**config.mk**
```make
export PLATFORM = asap7
export DESIGN_NAME = seg7_scan_driver
export DESIGN_NICKNAME = d
export VERILOG_FILES = /design/src/rtl/seg7_scan_driver.sv
export SDC_FILE = /design/constraint.sdc
export NUM_CORES = 1
export LEC_CHECK = 0
export BUFFER_PORTS_ARGS = -buffer_cell BUFx3_ASAP7_75t_R
export CORE_UTILIZATION = 55
export CORNER = WC
export CTS_CLUSTER_DIAMETER = 50
export DETAILED_ROUTE_END_ITERATION = 7
export GPL_TIMING_DRIVEN = 0
export PLACE_DENSITY_LB_ADDON = 0.15
export SLEW_MARGIN = 15
export SYNTH_ARGS = -nofsm -noshare
export SYNTH_HDL_FRONTEND = slang
export SYNTH_SLANG_ARGS = --single-unit
```
**constraint.sdc**
```tcl
# times in ps, capacitances in fF
create_clock -name CLK_50MHz -period 625 [get_ports CLK_50MHz]
set_input_delay 62.5 -clock CLK_50MHz [delete_from_list [all_inputs] [get_ports CLK_50MHz]]
set_output_delay 62.5 -clock CLK_50MHz [all_outputs]
set_load 2 [all_outputs]
```
**src/rtl/seg7_scan_driver.sv**
```systemverilog
// -----------------------------------------------------------------------------
// seg7_scan_driver
//
// Four-digit time-multiplexed 7-segment display driver. Four BCD digits are
// captured into a shadow register by a LOAD strobe and scanned one digit at a
// time onto a shared segment bus. Each digit slot opens with a short blanking
// interval (all commons off) to prevent ghosting, followed by the drive
// interval. Leading zeros can optionally be blanked.
//
// Ports:
//   CLK_50MHz  in   1   system clock, all state changes on its rising edge
//   Res        in   1   synchronous reset, active-high
//   DIGITS     in   16  four BCD nibbles, DIGITS[4i+3:4i] = digit i (0 = rightmost)
//   LOAD       in   1   single-cycle strobe capturing DIGITS and LZ_BLANK
//   LZ_BLANK   in   1   leading-zero blanking enable, captured with LOAD
//   SEG        out  7   segments gfedcba, active-low (0 = lit)
//   SEG_COM    out  4   one-hot digit select, active-high, bit i = digit i
//   FRAME      out  1   one-cycle pulse on the last cycle of the digit-3 slot
//
// Parameters:
//   CLK_HZ     input clock frequency
//   SCAN_HZ    per-digit dwell rate; DIV = CLK_HZ/SCAN_HZ cycles per slot
//   BLANK_CYC  blanking cycles at the start of each slot, 1 <= BLANK_CYC < DIV
// -----------------------------------------------------------------------------
module seg7_scan_driver #(
  parameter int CLK_HZ    = 50000000,
  parameter int SCAN_HZ   = 1000,
  parameter int BLANK_CYC = 64
) (
  input  logic        CLK_50MHz,
  input  logic        Res,
  input  logic [15:0] DIGITS,
  input  logic        LOAD,
  input  logic        LZ_BLANK,
  output logic [6:0]  SEG,
  output logic [3:0]  SEG_COM,
  output logic        FRAME
);

  localparam int DIV   = CLK_HZ / SCAN_HZ;
  localparam int CNT_W = (DIV > 1) ? $clog2(DIV) : 1;

  localparam logic [CNT_W-1:0] CNT_LAST   = CNT_W'(DIV - 1);
  localparam logic [CNT_W-1:0] BLANK_LAST = CNT_W'(BLANK_CYC - 1);

  localparam logic [6:0] SEG_OFF = 7'b111_1111;

  typedef enum logic {
    ST_BLANK,
    ST_DRIVE
  } scan_state_t;

  scan_state_t      state;
  scan_state_t      state_next;
  logic [CNT_W-1:0] slot_cnt;
  logic [CNT_W-1:0] slot_cnt_next;
  logic [1:0]       idx;
  logic [1:0]       idx_next;
  logic             snapshot_en;

  logic [15:0]      shadow_digits;
  logic             shadow_lz;

  logic [3:0]       cur_nibble;
  logic             cur_blank;
  logic [3:0]       drive_nibble;
  logic             drive_blank;

  logic [6:0]       seg_next;
  logic [3:0]       seg_com_next;
  logic             frame_next;

  // Active-low gfedcba glyphs; anything outside 0-9 shows a dash.
  function automatic logic [6:0] seg_decode(input logic [3:0] nibble);
    logic [6:0] glyph;
    case (nibble)
      4'd0:    glyph = 7'b100_0000;
      4'd1:    glyph = 7'b111_1001;
      4'd2:    glyph = 7'b010_0100;
      4'd3:    glyph = 7'b011_0000;
      4'd4:    glyph = 7'b001_1001;
      4'd5:    glyph = 7'b001_0010;
      4'd6:    glyph = 7'b000_0010;
      4'd7:    glyph = 7'b101_1000;
      4'd8:    glyph = 7'b000_0000;
      4'd9:    glyph = 7'b001_1000;
      default: glyph = 7'b011_1111;
    endcase
    return glyph;
  endfunction

  // Shadow register: the digits and blanking mode the scanner reads from.
  // The last LOAD wins; reset clears it back to all zeros.
  always_ff @(posedge CLK_50MHz) begin
    if (Res) begin
      shadow_digits <= 16'h0000;
      shadow_lz     <= 1'b0;
    end else if (LOAD) begin
      shadow_digits <= DIGITS;
      shadow_lz     <= LZ_BLANK;
    end
  end

  // Scan state register: phase within the slot, slot counter and the digit
  // index. Reset drops straight back to the start of digit 0's blank phase.
  always_ff @(posedge CLK_50MHz) begin
    if (Res) begin
      state    <= ST_BLANK;
      slot_cnt <= '0;
      idx      <= 2'd0;
    end else begin
      state    <= state_next;
      slot_cnt <= slot_cnt_next;
      idx      <= idx_next;
    end
  end

  // Next-state logic. The counter free-runs over 0..DIV-1 so every slot is
  // exactly DIV cycles long; the phase only decides what is shown. The
  // BLANK->DRIVE transition is also the moment the digit for this slot is
  // snapshotted, and the DRIVE->BLANK transition steps to the next digit.
  always_comb begin
    state_next    = state;
    idx_next      = idx;
    snapshot_en   = 1'b0;
    slot_cnt_next = (slot_cnt == CNT_LAST) ? '0 : slot_cnt + 1'b1;
    case (state)
      ST_BLANK: begin
        if (slot_cnt == BLANK_LAST) begin
          state_next  = ST_DRIVE;
          snapshot_en = 1'b1;
        end
      end
      ST_DRIVE: begin
        if (slot_cnt == CNT_LAST) begin
          state_next = ST_BLANK;
          idx_next   = idx + 2'd1;
        end
      end
      default: begin
        state_next = ST_BLANK;
      end
    endcase
  end

  // Selects the current digit out of the shadow register and decides whether
  // it is a leading zero: digit i (i >= 1) is dark when it and every digit
  // above it are zero. Digit 0 is always shown so "0" is never fully blank.
  always_comb begin
    cur_nibble = shadow_digits[{idx, 2'b00} +: 4];
    cur_blank  = 1'b0;
    case (idx)
      2'd1:    cur_blank = shadow_lz && (shadow_digits[15:4]  == 12'h000);
      2'd2:    cur_blank = shadow_lz && (shadow_digits[15:8]  == 8'h00);
      2'd3:    cur_blank = shadow_lz && (shadow_digits[15:12] == 4'h0);
      default: cur_blank = 1'b0;
    endcase
  end

  // Drive register: frozen for the whole drive phase so a LOAD arriving
  // mid-slot cannot change what the current digit shows; it shows up in the
  // next slot instead.
  always_ff @(posedge CLK_50MHz) begin
    if (Res) begin
      drive_nibble <= 4'h0;
      drive_blank  <= 1'b0;
    end else if (snapshot_en) begin
      drive_nibble <= cur_nibble;
      drive_blank  <= cur_blank;
    end
  end

  // Output decode from the current phase. A blanked leading zero keeps its
  // common asserted with all segments off, so scan timing is unchanged.
  always_comb begin
    seg_next     = SEG_OFF;
    seg_com_next = 4'b0000;
    frame_next   = (idx == 2'd3) && (slot_cnt == CNT_LAST);
    if (state == ST_DRIVE) begin
      seg_com_next = 4'b0001 << idx;
      seg_next     = drive_blank ? SEG_OFF : seg_decode(drive_nibble);
    end
  end

  // Output registers, so nothing at the pins is combinational from inputs.
  always_ff @(posedge CLK_50MHz) begin
    if (Res) begin
      SEG     <= SEG_OFF;
      SEG_COM <= 4'b0000;
      FRAME   <= 1'b0;
    end else begin
      SEG     <= seg_next;
      SEG_COM <= seg_com_next;
      FRAME   <= frame_next;
    end
  end

endmodule

```
-- Yosys cells after proc, flatten, opt, wreduce, memory -nomap -nowiden
Memories as Yosys holds them, arrays and structs flattened. A register that Yosys moved wholly into a read port is not among the register bits.
Cells that the tools add are included.
- equal/unequal tests: 5
- reductions and logical operators: 11
- shifts and indexed selects: 2
- muxes and demuxes: 5
- bitwise gates (word level): 1
- $add $sub $neg: 2
- operators by type and width (operator ; number):
    16-bit by 1-bit adder with 16-bit output (second input constant) ; 1
    16-bit equality test (second input constant) ; 1
    16-bit by 6-bit equality test with 1-bit output (second input constant) ; 1
    16-bit by 5-bit variable part select with 4-bit output ; 1
    12-bit zero test ; 1
    8-bit zero test ; 1
    2-bit equality test (second input constant) ; 2
    1-bit logical AND ; 4
    4-bit zero test ; 1
    2-bit OR reduction ; 2
    1-bit by 2-bit << shifter with 4-bit output (first input constant) ; 1
    1-bit two-way mux ; 3
    1-bit one-hot mux with 3 select lines ; 1
    3-bit OR reduction ; 1
    2-bit by 1-bit adder with 2-bit output (second input constant) ; 1
    2-bit by 1-bit equality test with 1-bit output (second input constant) ; 1
    1-bit one-hot mux with 2 select lines ; 1
    2-bit AND reduction ; 1
    1-bit inverter ; 1
- flip-flop bits (word level): 46
- bits of input ports: 20
- bits in read-only memories: 112
- memories: 1
- output and inout port bits: 12
- memories (memory ; words ; width ; read ports ; clocked after memory_dff ; write ports ; line ; source):
    (name not given) ; 16 ; 7 ; 1 ; 1 ; 0 ; 76 ; case (nibble)

-- Longest topological paths before layout
Gate-level depths: netlist of the first run.
- word-level depth: 3
- mapped depth: 7
- gate-level depth less buffers: 5

-- Least setup slack after synthesis of the first run
Ideal clock, no wire load.
- path kind: register to register
- start point: reg slot_cnt[3]
- end point: reg drive_nibble[3]
- path slack: 180.3 ps
- setup time: 27.3 ps
- cell stages (with the launch flop): 8
- buffers on the path: 2
- clock period less this slack: 444.7 ps
- arrival: 417.4 ps
- path through: DFFHQNx1 OR5x2 OR2x2 OR4x1 BUFx6f NAND2x1 OA211x2 BUFx3
- longest elaborated chain between the ends: 3
- RTL lines (item ; line ; source):
    start, declared ; 55 ; logic [CNT_W-1:0] slot_cnt;
    start signal, assigned ; 113 ; slot_cnt <= slot_cnt_next;
    16-bit by 6-bit equality test with 1-bit output ; 129 ; if (slot_cnt == BLANK_LAST) begin
    1-bit two-way mux ; 129 ;
    1-bit two-way mux ; 127 ; case (state)
    end signal, assigned ; 168 ; drive_nibble <= cur_nibble;
    end, declared ; 66 ; logic [3:0] drive_nibble;
No other way between the ends.
A chain may end at the register's enable or synchronous reset.

-- Final worst setup path of the first run
Ends and elaborated chain as after synthesis.

==> results of run 1 <==
-- per-stage QoR --
stage / util (%) / power [uW] / instances / area (sq um) / worst slack [ps]
after floorplan: - / 95.4 / 284 / 36.1 / 180
after global placement: 64.1 / 98.5 / 372 / 40.4 / 167
after detailed placement: 64.1 / 98.6 / 372 / 40.4 / 164
after CTS: 65.2 / 132 / 380 / 41.1 / 148
after global routing: 65.2 / 135 / 380 / 41.1 / 141
final: 65.2 / 131 / 380 / 41.1 / 147
-- per-layer routing --
layer  track usage (%)  vias to the layer above  part of all wire, %  wire length [microns]
M7                   0                        -                    0                      0
M1                   -                      998                    -                      -
M3                12.5                      116                   46                    244
M5                2.41                        0                  3.8                     20
M6                   0                        0                    0                      0
M4                3.04                       23                   10                     53
M2                15.7                     1247                   40                    214
-- report_power, final --
part | switching [uW] | total, uW | internal [uW]
combinational | 4.56 | 12.6 | 7.61
sequential | 2.05 | 82.9 | 80.7
clock | 23.6 | 35.9 | 12.3
-- sequential cells by signal, summed over array words and instances, names as in the netlist --
signal,cells
SEG_COM,4
idx,2
drive_nibble,4
state,1
SEG,7
shadow_lz,1
FRAME,1
slot_cnt,16
shadow_digits,16
drive_blank,1
-- synthesized netlist by cell type (4+ instances only) --
cell,count
AND2x2,8
AND3x1,20
BUFx3,4
OR3x1,7
AND4x1,6
AO21x1,9
NAND2x1,42
OA211x2,25
DFFHQNx1,53
INVx1,30
NOR2x1,9
BUFx2,30
OR2x2,8
OAI21x1,7
-- worst max path at each step --
stage	startpoint	end	slack [ps]	depth (start not counted)
CTS	slot_cnt[3]$_SDFF_PP0_	drive_nibble[3]$_SDFFE_PP0P_	148	7
detailed placement	slot_cnt[3]$_SDFF_PP0_	drive_nibble[3]$_SDFFE_PP0P_	164	7
global placement	slot_cnt[3]$_SDFF_PP0_	drive_nibble[3]$_SDFFE_PP0P_	167	7
global route	slot_cnt[3]$_SDFF_PP0_	drive_nibble[3]$_SDFFE_PP0P_	141	7
floorplan	slot_cnt[3]$_SDFF_PP0_	drive_nibble[3]$_SDFFE_PP0P_	180	7
finish	slot_cnt[3]$_SDFF_PP0_	drive_nibble[3]$_SDFFE_PP0P_	147	7
-- cell families (layout without fill, tap and decap cells) --
kind of cell              Yosys count  in the layout
DFF                                53             53
AOI/OAI and AO/OA                  46             46
xor gates and xnor gates            6              6
buffers and inverters              65            103
and+or+nand+nor                   114            114
-- critical path, delay by kind of cell (launching register included) --
family / cells / cell delay [ps]
AO/OA/AOI/OAI: 1 / 43
buffers and inverters: 2 / 61
flip-flops: 1 / 113
AND/OR/NAND/NOR: 4 / 239
-- final cells by class --
type	count	area [sq um]
fill	350	21.9
multi-input combinational	166	16.6
sequential	53	15.5
timing repair buffer	31	2.70
buffer	35	2.68
tap	58	1.69
inverter	30	1.31
clock buffer	6	0.569
clock inverter	1	0.0729
==> impl_table.tex, run 1 <==
\begin{tabular}{lr}
\hline
Metric & Value \\
\hline
\multicolumn{2}{l}{\textbf{Clock network}} \\
\quad TritonCTS Sinks & 53 \\
\quad H-tree level count & 2 \\
\quad Number of gates resized after cts & 0 \\
\quad CTS Hold Bufs & 1 \\
\quad Postcts setup bufs & 0 \\
\quad TritonCTS clock tree & built \\
\quad Clk buf depth & 2 \\
\quad TritonCTS Buffers & 5 \\
\quad Post-CTS clock slew at the launch and capture registers of the worst setup and hold paths & 72 ps \\
\quad Library cell used as clock root buffer & BUFx2 \\
\quad Clock latency of the later-clocked register in the worst-skew pair & 86 ps \\
\multicolumn{2}{l}{\textbf{Yosys}} \\
\quad Area fraction in compound gates after synthesis & 14.3\% \\
\quad Share of the synthesized netlist area taken by xor and xnor gates & 2.75\% \\
\quad Top flip-flop cell by instance count after synthesis & DFFHQNx1 \\
\quad Post-synthesis cell type with the largest combined area & DFFHQNx1 \\
\quad Cell types with the largest area share after synthesis & DFFHQNx1 (43\%), NAND2x1 (10\%), OA211x2 (8.1\%) \\
\quad Cell count after synthesis & 284 \\
\quad Fraction of the mapped netlist area in adder cells & 0\% \\
\quad Main combinational cell family by area after synthesis & simple AND/OR/NAND/NOR gates \\
\quad Yosys warning total & 1 \\
\quad Area fraction in and, or, nand and nor cells after synthesis & 29.0\% \\
\quad Yosys cell types & 29 \\
\quad Post-synthesis cell area & 36.1 sq um \\
\quad Net count of the mapped netlist & 304 \\
\quad Sequential area share after synthesis & 42.8\% \\
\quad Seq cells post-synth & 53 \\
\quad Share of async-settable or async-resettable flops after synthesis & 0\% \\
\quad Proportion of netlist area held by the largest area contributor & 42.8\% \\
\quad Syn avg cell area & 0.127 sq um \\
\multicolumn{2}{l}{\textbf{Worst setup path}} \\
\quad CP cell instances & OR5x2, OR2x2, OR4x1, BUFx6f, NAND2x1, OA211x2, BUFx3 \\
\quad Largest stage delay on the critical path & 113 ps \\
\quad Crit path arrival time & 544 ps \\
\quad Crit Reg-Reg Endpoint & drive\_nibble[3]\$\_SDFFE\_PP0P\_ \\
\quad Cell with the biggest individual delay on the critical path & DFFHQNx1 \\
\quad Category of the worst setup path capture point & register \\
\quad Reg-to-Reg Start & slot\_cnt[3]\$\_SDFF\_PP0\_ \\
\quad Maximum net fanout on the critical path & 10 \\
\quad Depth of the worst register-to-register path & 7 \\
\quad Startpoint-to-endpoint class of the critical path & register to register \\
\quad Worst setup SP type & register \\
\quad Worst reg-to-reg setup slack & 147 ps \\
\quad Required @ worst endpoint & 691 ps \\
\multicolumn{2}{l}{\textbf{Floorplan}} \\
\quad Count of boundary I/O pins & 32 \\
\quad Floorplan Core Area & 63.0 sq um \\
\quad Number of rows created at floorplan & 29 \\
\quad Die height & 10.1 microns \\
\quad Initial cell density of the core & 57.3\% \\
\quad Area of the die & 102 sq um \\
\quad Width of the die & 10.1 microns \\
\multicolumn{2}{l}{\textbf{Route}} \\
\quad Vias & 2384 \\
\quad Wire length after detailed routing & 532 microns \\
\quad Post-detailed-route count of antenna-violating nets & 0 \\
\quad Count of unresolved DRC violations after routing & 0 \\
\quad Average via count per standard cell & 6.27 \\
\quad Mean routed wirelength per cell & 1.40 microns \\
\quad Detailed Route Iter0 Violations & 32 \\
\quad DRT Pass-1 Iters & 3 \\
\multicolumn{2}{l}{\textbf{Global routing}} \\
\quad Via count of the first global-routing pass & 2214 \\
\quad Maximum number of pins on one net before global-route repair & 16 \\
\quad Wire length of the first global-routing pass & 913 microns \\
\quad GRT Util Overall & 6.86\% \\
\quad Remaining global-route overflow & 0 \\
\multicolumn{2}{l}{\textbf{Timing}} \\
\quad Hold Violations, Final & 0 \\
\quad Final Critical Period & 478 ps \\
\quad Worst hold margin & 15.6 ps \\
\quad Relative max-transition margin & 64.7\% \\
\quad Actual transition at the worst max-transition pin & 113 ps \\
\quad Aggregate negative setup slack & 0 ps \\
\quad Final setup fails & 0 \\
\quad Period utilisation layout & 76.4\% \\
\quad Setup repair after global routing missed its margin & false \\
\quad F\_max & 2090 MHz \\
\quad Final Skew & 10.2 ps \\
\quad Total count of max-transition violations in the final report & 0 \\
\multicolumn{2}{l}{\textbf{Pwr}} \\
\quad Static Leak & 0.548 uW \\
\quad Power Dens Cells & 3200 mW/mm\^{}2 \\
\quad Peak VDD IR & 1060 uV \\
\multicolumn{2}{l}{\textbf{Placement}} \\
\quad Gp weighted congestion & 0.536 \\
\quad \# port buffers & 30 \\
\quad Post-DP HPWL & 411 microns \\
\multicolumn{2}{l}{\textbf{Cells and area}} \\
\quad Top library cells by usage in the layout, fill and taps aside & DFFHQNx1 (53), NAND2x1 (42), BUFx2 (36) \\
\quad Share of post-route cells with drive strength above 1 & 39.1\% \\
\quad Antenna diodes & 0 \\
\quad Commonest non-fill, non-tap cell in the layout & DFFHQNx1 \\
\quad Net count, final & 342 \\
\quad Syn-to-layout area delta & 13.9\% \\
\multicolumn{2}{l}{\textbf{Min path}} \\
\quad Class of the tightest hold or removal check & input port to register \\
\quad Worst hold path cell count & 3 \\
\quad Worst Hold End & drive\_blank\$\_SDFFE\_PP0P\_ \\
\quad Source of the worst hold timing path & Res \\
\multicolumn{2}{l}{\textbf{Outcome}} \\
\quad Outcome & completed \\
\multicolumn{2}{l}{\textbf{Run}} \\
\quad Max-cap violation count & 0 \\
\hline
\end{tabular}
Note: power is estimated with default switching activity, not from simulation.
==> inputs of run 2 (changes only) <==
--- a/config.mk
+++ b/config.mk
@@ -5,6 +5,7 @@
 export SDC_FILE = /design/constraint.sdc
 export NUM_CORES = 1
 export LEC_CHECK = 0
+export ABC_AREA = 1
 export BUFFER_PORTS_ARGS = -buffer_cell BUFx3_ASAP7_75t_R
 export CORE_UTILIZATION = 55
 export CORNER = WC
==> constraint.sdc (replaced) <==
# times in ps, capacitances in fF
create_clock -name CLK_50MHz -period 470 [get_ports CLK_50MHz]
set_input_delay 47 -clock CLK_50MHz [delete_from_list [all_inputs] [get_ports CLK_50MHz]]
set_output_delay 47 -clock CLK_50MHz [all_outputs]
set_load 2 [all_outputs]
==> run 2 against run 1 <==
Combinational power rose by 75%. Global-route usage barely moved. Via count rose by 20%. Sequential power rose by 31%. Critical path type unchanged. Critical endpoint is now slot_cnt[15]$_SDFF_PP0_.
==> impl_table.tex, run 2 <==
\begin{tabular}{lr}
\hline
Metric & Value \\
\hline
\multicolumn{2}{l}{\textbf{Outcome}} \\
\quad Outcome & completed \\
\multicolumn{2}{l}{\textbf{Floorplan}} \\
\quad Area of the die & 119 sq um (+17\%) \\
\quad Width of the die & 10.9 microns (+8.2\%) \\
\quad Number of rows created at floorplan & 32 (+10\%) \\
\quad Floorplan Core Area & 76.5 sq um (+21\%) \\
\quad Die height & 10.9 microns (+8.2\%) \\
\quad Initial cell density of the core & 57.3\% (about the same) \\
\quad Count of boundary I/O pins & 32 (unchanged) \\
\multicolumn{2}{l}{\textbf{Run}} \\
\quad Max-cap violation count & 0 (unchanged) \\
\multicolumn{2}{l}{\textbf{Placement}} \\
\quad Dpl ws & 79.7 ps (-84.6 ps) \\
\quad Post-DP HPWL & 513 microns (+25\%) \\
\quad \# port buffers & 30 (unchanged) \\
\quad Gp weighted congestion & 0.550 (+2.7\%) \\
\multicolumn{2}{l}{\textbf{Yosys}} \\
\quad Sequential area share after synthesis & 35.3\% (-7.6 points) \\
\quad Cell types with the largest area share after synthesis & DFFHQNx1 (35\%), NAND2x1 (7.6\%), OA21x2 (7.2\%) \\
\quad Post-synthesis cell area & 43.8 sq um (+22\%) \\
\quad Top flip-flop cell by instance count after synthesis & DFFHQNx1 \\
\quad Share of async-settable or async-resettable flops after synthesis & 0\% (unchanged) \\
\quad Post-synthesis cell type with the largest combined area & DFFHQNx1 \\
\quad Synth cell count leaders & DFFHQNx1 (53), INVx1 (52), NAND2x1 (38) \\
\quad Yosys cell types & 32 (+10\%) \\
\quad Syn avg cell area & 0.124 sq um (-2.2\%) \\
\quad Net count of the mapped netlist & 373 (+23\%) \\
\quad Cell count after synthesis & 353 (+24\%) \\
\quad Seq cells post-synth & 53 (unchanged) \\
\quad Top-count cell post-synth & DFFHQNx1 \\
\quad Proportion of netlist area held by the largest area contributor & 35.3\% (-7.6 points) \\
\quad Yosys warning total & 1 (unchanged) \\
\multicolumn{2}{l}{\textbf{Timing}} \\
\quad Aggregate negative setup slack & 0 ps (unchanged) \\
\quad Period utilisation layout & 86.9\% (+11 points) \\
\quad Final setup fails & 0 (unchanged) \\
\quad Final Skew & 10.8 ps (+0.670 ps) \\
\quad F\_max & 2450 MHz (+17\%) \\
\quad Worst hold margin & 11.2 ps (-4.37 ps) \\
\quad Final Critical Period & 408 ps (-69.1 ps) \\
\quad Total count of max-transition violations in the final report & 0 (unchanged) \\
\quad Relative max-transition margin & 68.8\% (+4.1 points) \\
\quad Setup repair after global routing missed its margin & false \\
\quad Hold Violations, Final & 0 (unchanged) \\
\quad Least setup slack across all paths after layout & 61.5 ps (-85.9 ps) \\
\quad Actual transition at the worst max-transition pin & 99.9 ps (-13.0 ps) \\
\multicolumn{2}{l}{\textbf{Route}} \\
\quad Wire length on M4 & 42 microns (-21\%) \\
\quad DRT M2 WL & 282 microns (+32\%) \\
\quad DRT Pass-1 Iters & 4 (+1) \\
\quad Wire length after detailed routing & 668 microns (+26\%) \\
\quad Detailed Route Iter0 Violations & 35 (+9.4\%) \\
\quad Count of unresolved DRC violations after routing & 0 (unchanged) \\
\quad Mean routed wirelength per cell & 1.37 microns (-1.8\%) \\
\quad M3 wire length & 326 microns (+34\%) \\
\quad Vias & 2857 (+20\%) \\
\quad Average via count per standard cell & 5.88 (-6.3\%) \\
\quad Post-detailed-route count of antenna-violating nets & 0 (unchanged) \\
\multicolumn{2}{l}{\textbf{Cells and area}} \\
\quad Syn-to-layout area delta & 18.2\% \\
\quad Fin util & 67.7\% (+2.5 points) \\
\quad Antenna diodes & 0 (unchanged) \\
\quad Largest registers in the final layout & shadow\_digits (16), slot\_cnt (16), SEG (7) \\
\quad Net count, final & 441 (+29\%) \\
\quad Final-layout fill cell count & 435 (+24\%) \\
\quad Commonest non-fill, non-tap cell in the layout & DFFHQNx1 \\
\quad Share of post-route cells with drive strength above 1 & 39.8\% (+0.68 points) \\
\quad Register area & 15.5 sq um (unchanged) \\
\quad Top library cells by usage in the layout, fill and taps aside & DFFHQNx1 (53), INVx1 (52), BUFx2 (45) \\
\quad Area of combinational cells with multiple inputs & 23.6 sq um (+42\%) \\
\multicolumn{2}{l}{\textbf{Global routing}} \\
\quad Grt peak-use layer & M2 \\
\quad Maximum number of pins on one net before global-route repair & 19 (+3) \\
\quad GR Layer Usage M4 & 2.19\% (-0.85 points) \\
\quad Via count of the first global-routing pass & 2632 (+19\%) \\
\quad GRT Util Overall & 6.86\% (about the same) \\
\quad Remaining global-route overflow & 0 (unchanged) \\
\quad M2 layer usage reported by global route & 15.7\% (-0.034 points) \\
\quad Wire length of the first global-routing pass & 1110 microns (+21\%) \\
\quad M3 Use GR & 13.9\% (+1.4 points) \\
\multicolumn{2}{l}{\textbf{Pwr}} \\
\quad Overall power consumption & 196 uW (+49\%) \\
\quad Comb pwr share & 11.3\% (+1.7 points) \\
\quad Peak VDD IR & 2050 uV (+92\%) \\
\quad Switching power as a share of total power & 24.0\% (+1.0 points) \\
\quad Power Dens Cells & 3780 mW/mm\^{}2 (+18\%) \\
\quad Switching pwr & 47.0 uW (+56\%) \\
\quad Static Leak & 0.683 uW (+25\%) \\
\quad Sequential Power Share & 55.9\% (-7.2 points) \\
\quad Internal power of the cells & 148 uW (+47\%) \\
\quad Proportion of power drawn by the clock network & 32.8\% (+5.5 points) \\
\multicolumn{2}{l}{\textbf{Worst setup path}} \\
\quad Cell with the biggest individual delay on the critical path & DFFHQNx1 \\
\quad Most common cell on crit path & NAND2x2 \\
\quad Combined buffer and inverter count along the critical path & 1 (-1) \\
\quad CP cell instances & NOR2x2, NAND2x2, NOR2x2, NAND2x2, NAND2x2, BUFx12f, AOI21x1 \\
\quad Maximum net fanout on the critical path & 10 (unchanged) \\
\quad Worst setup SP type & register \\
\quad Startpoint-to-endpoint class of the critical path & register to register \\
\quad Cell family with the largest share of critical-path delay & simple AND/OR/NAND/NOR gates \\
\quad Crit path arrival time & 476 ps (-68 ps) \\
\quad Category of the worst setup path capture point & register \\
\quad Required @ worst endpoint & 537 ps (-154 ps) \\
\quad Largest stage delay on the critical path & 133 ps (+20 ps) \\
\multicolumn{2}{l}{\textbf{Clock network}} \\
\quad Clk buf depth & 2 (unchanged) \\
\quad Post-CTS clock slew at the launch and capture registers of the worst setup and hold paths & 81 ps (+9 ps) \\
\quad H-tree level count & 2 (unchanged) \\
\quad Clock latency of the later-clocked register in the worst-skew pair & 90 ps (+4 ps) \\
\quad Number of gates resized after cts & 0 (unchanged) \\
\quad Library cell used as clock root buffer & BUFx2 \\
\quad TritonCTS clock tree & built \\
\quad Postcts setup bufs & 0 (unchanged) \\
\quad TritonCTS Sinks & 53 (unchanged) \\
\quad TritonCTS Buffers & 5 (unchanged) \\
\multicolumn{2}{l}{\textbf{Min path}} \\
\quad Class of the tightest hold or removal check & input port to register \\
\hline
\end{tabular}
run 2: logic make-up after synthesis:
logic type | after synthesis | synth area share, %
AND/OR/NAND/NOR | 142 | 33.3
AO/OA/AOI/OAI | 76 | 18.6
flip-flops | 53 | 35.3
XOR/XNOR | 5 | 1.83
buffers and inverters | 77 | 11.0
run 2: cell type report:
cell class / instances / share of cell area (%)
Clock buffer: 6 / 1.55
Multi-Input combinational cell: 223 / 45.5
Inverter: 55 / 4.76
Clock inverter: 2 / 0.816
Buffer: 22 / 4.53
Timing Repair Buffer: 61 / 9.43
Tap cell: 64 / 3.60
Sequential cell: 53 / 29.8
run 2: final timing paths:
check,startpoint,to,slack (ps),cells after the start
setup / recovery,slot_cnt[8]$_SDFF_PP0_,slot_cnt[15]$_SDFF_PP0_,62,7
hold / removal,Res,slot_cnt[1]$_SDFF_PP0_,11,4
hold reg to reg,drive_blank$_SDFFE_PP0P_,drive_blank$_SDFFE_PP0P_,100,3
setup reg to reg,slot_cnt[8]$_SDFF_PP0_,slot_cnt[15]$_SDFF_PP0_,62,7
run 2: power groups by stage:
| stage | clock network [uW] | registers, uW | logic, uW |
|---|---|---|---|
| after floorplan | 0 | 113 | 14.4 |
| after global placement | 0 | 113 | 18.4 |
| after detailed placement | 0 | 114 | 18.6 |
| after CTS | 65.6 | 109 | 20.9 |
| after global routing | 68.0 | 110 | 23.1 |
| final | 64.2 | 109 | 22.1 |
run 2: worst reg2reg max path: stages (launching register included):
cell and delay, ps:
DFFHQNx1 133, NOR2x2 59, NAND2x2 37, NOR2x2 25, NAND2x2 31, NAND2x2 34
BUFx12f 42, AOI21x1 26
run 2: timing repair:
| action | CTS | global route |
|---|---|---|
| setup endpoints to repair | 0 | 0 |
| hold endpoints to repair | 25 | 11 |
| hold buffers | 20 | 11 |
run 2: through the flow:
| step | area, sq um | std cells |
|---|---|---|
| after floorplan | 43.8 | 353 |
| after global placement | 48.3 | 447 |
| after detailed placement | 48.3 | 447 |
| after CTS | 51.0 | 475 |
| after global routing | 51.8 | 486 |
| final | 51.8 | 486 |
run 2: layer usage:
metal | vias to the layer above | part of all wire, %
M2 | 1488 | 42
M4 | 19 | 6.3
M5 | 0 | 2.2
M7 | - | 0
M6 | 0 | 0
M1 | 1244 | -
M3 | 106 | 49
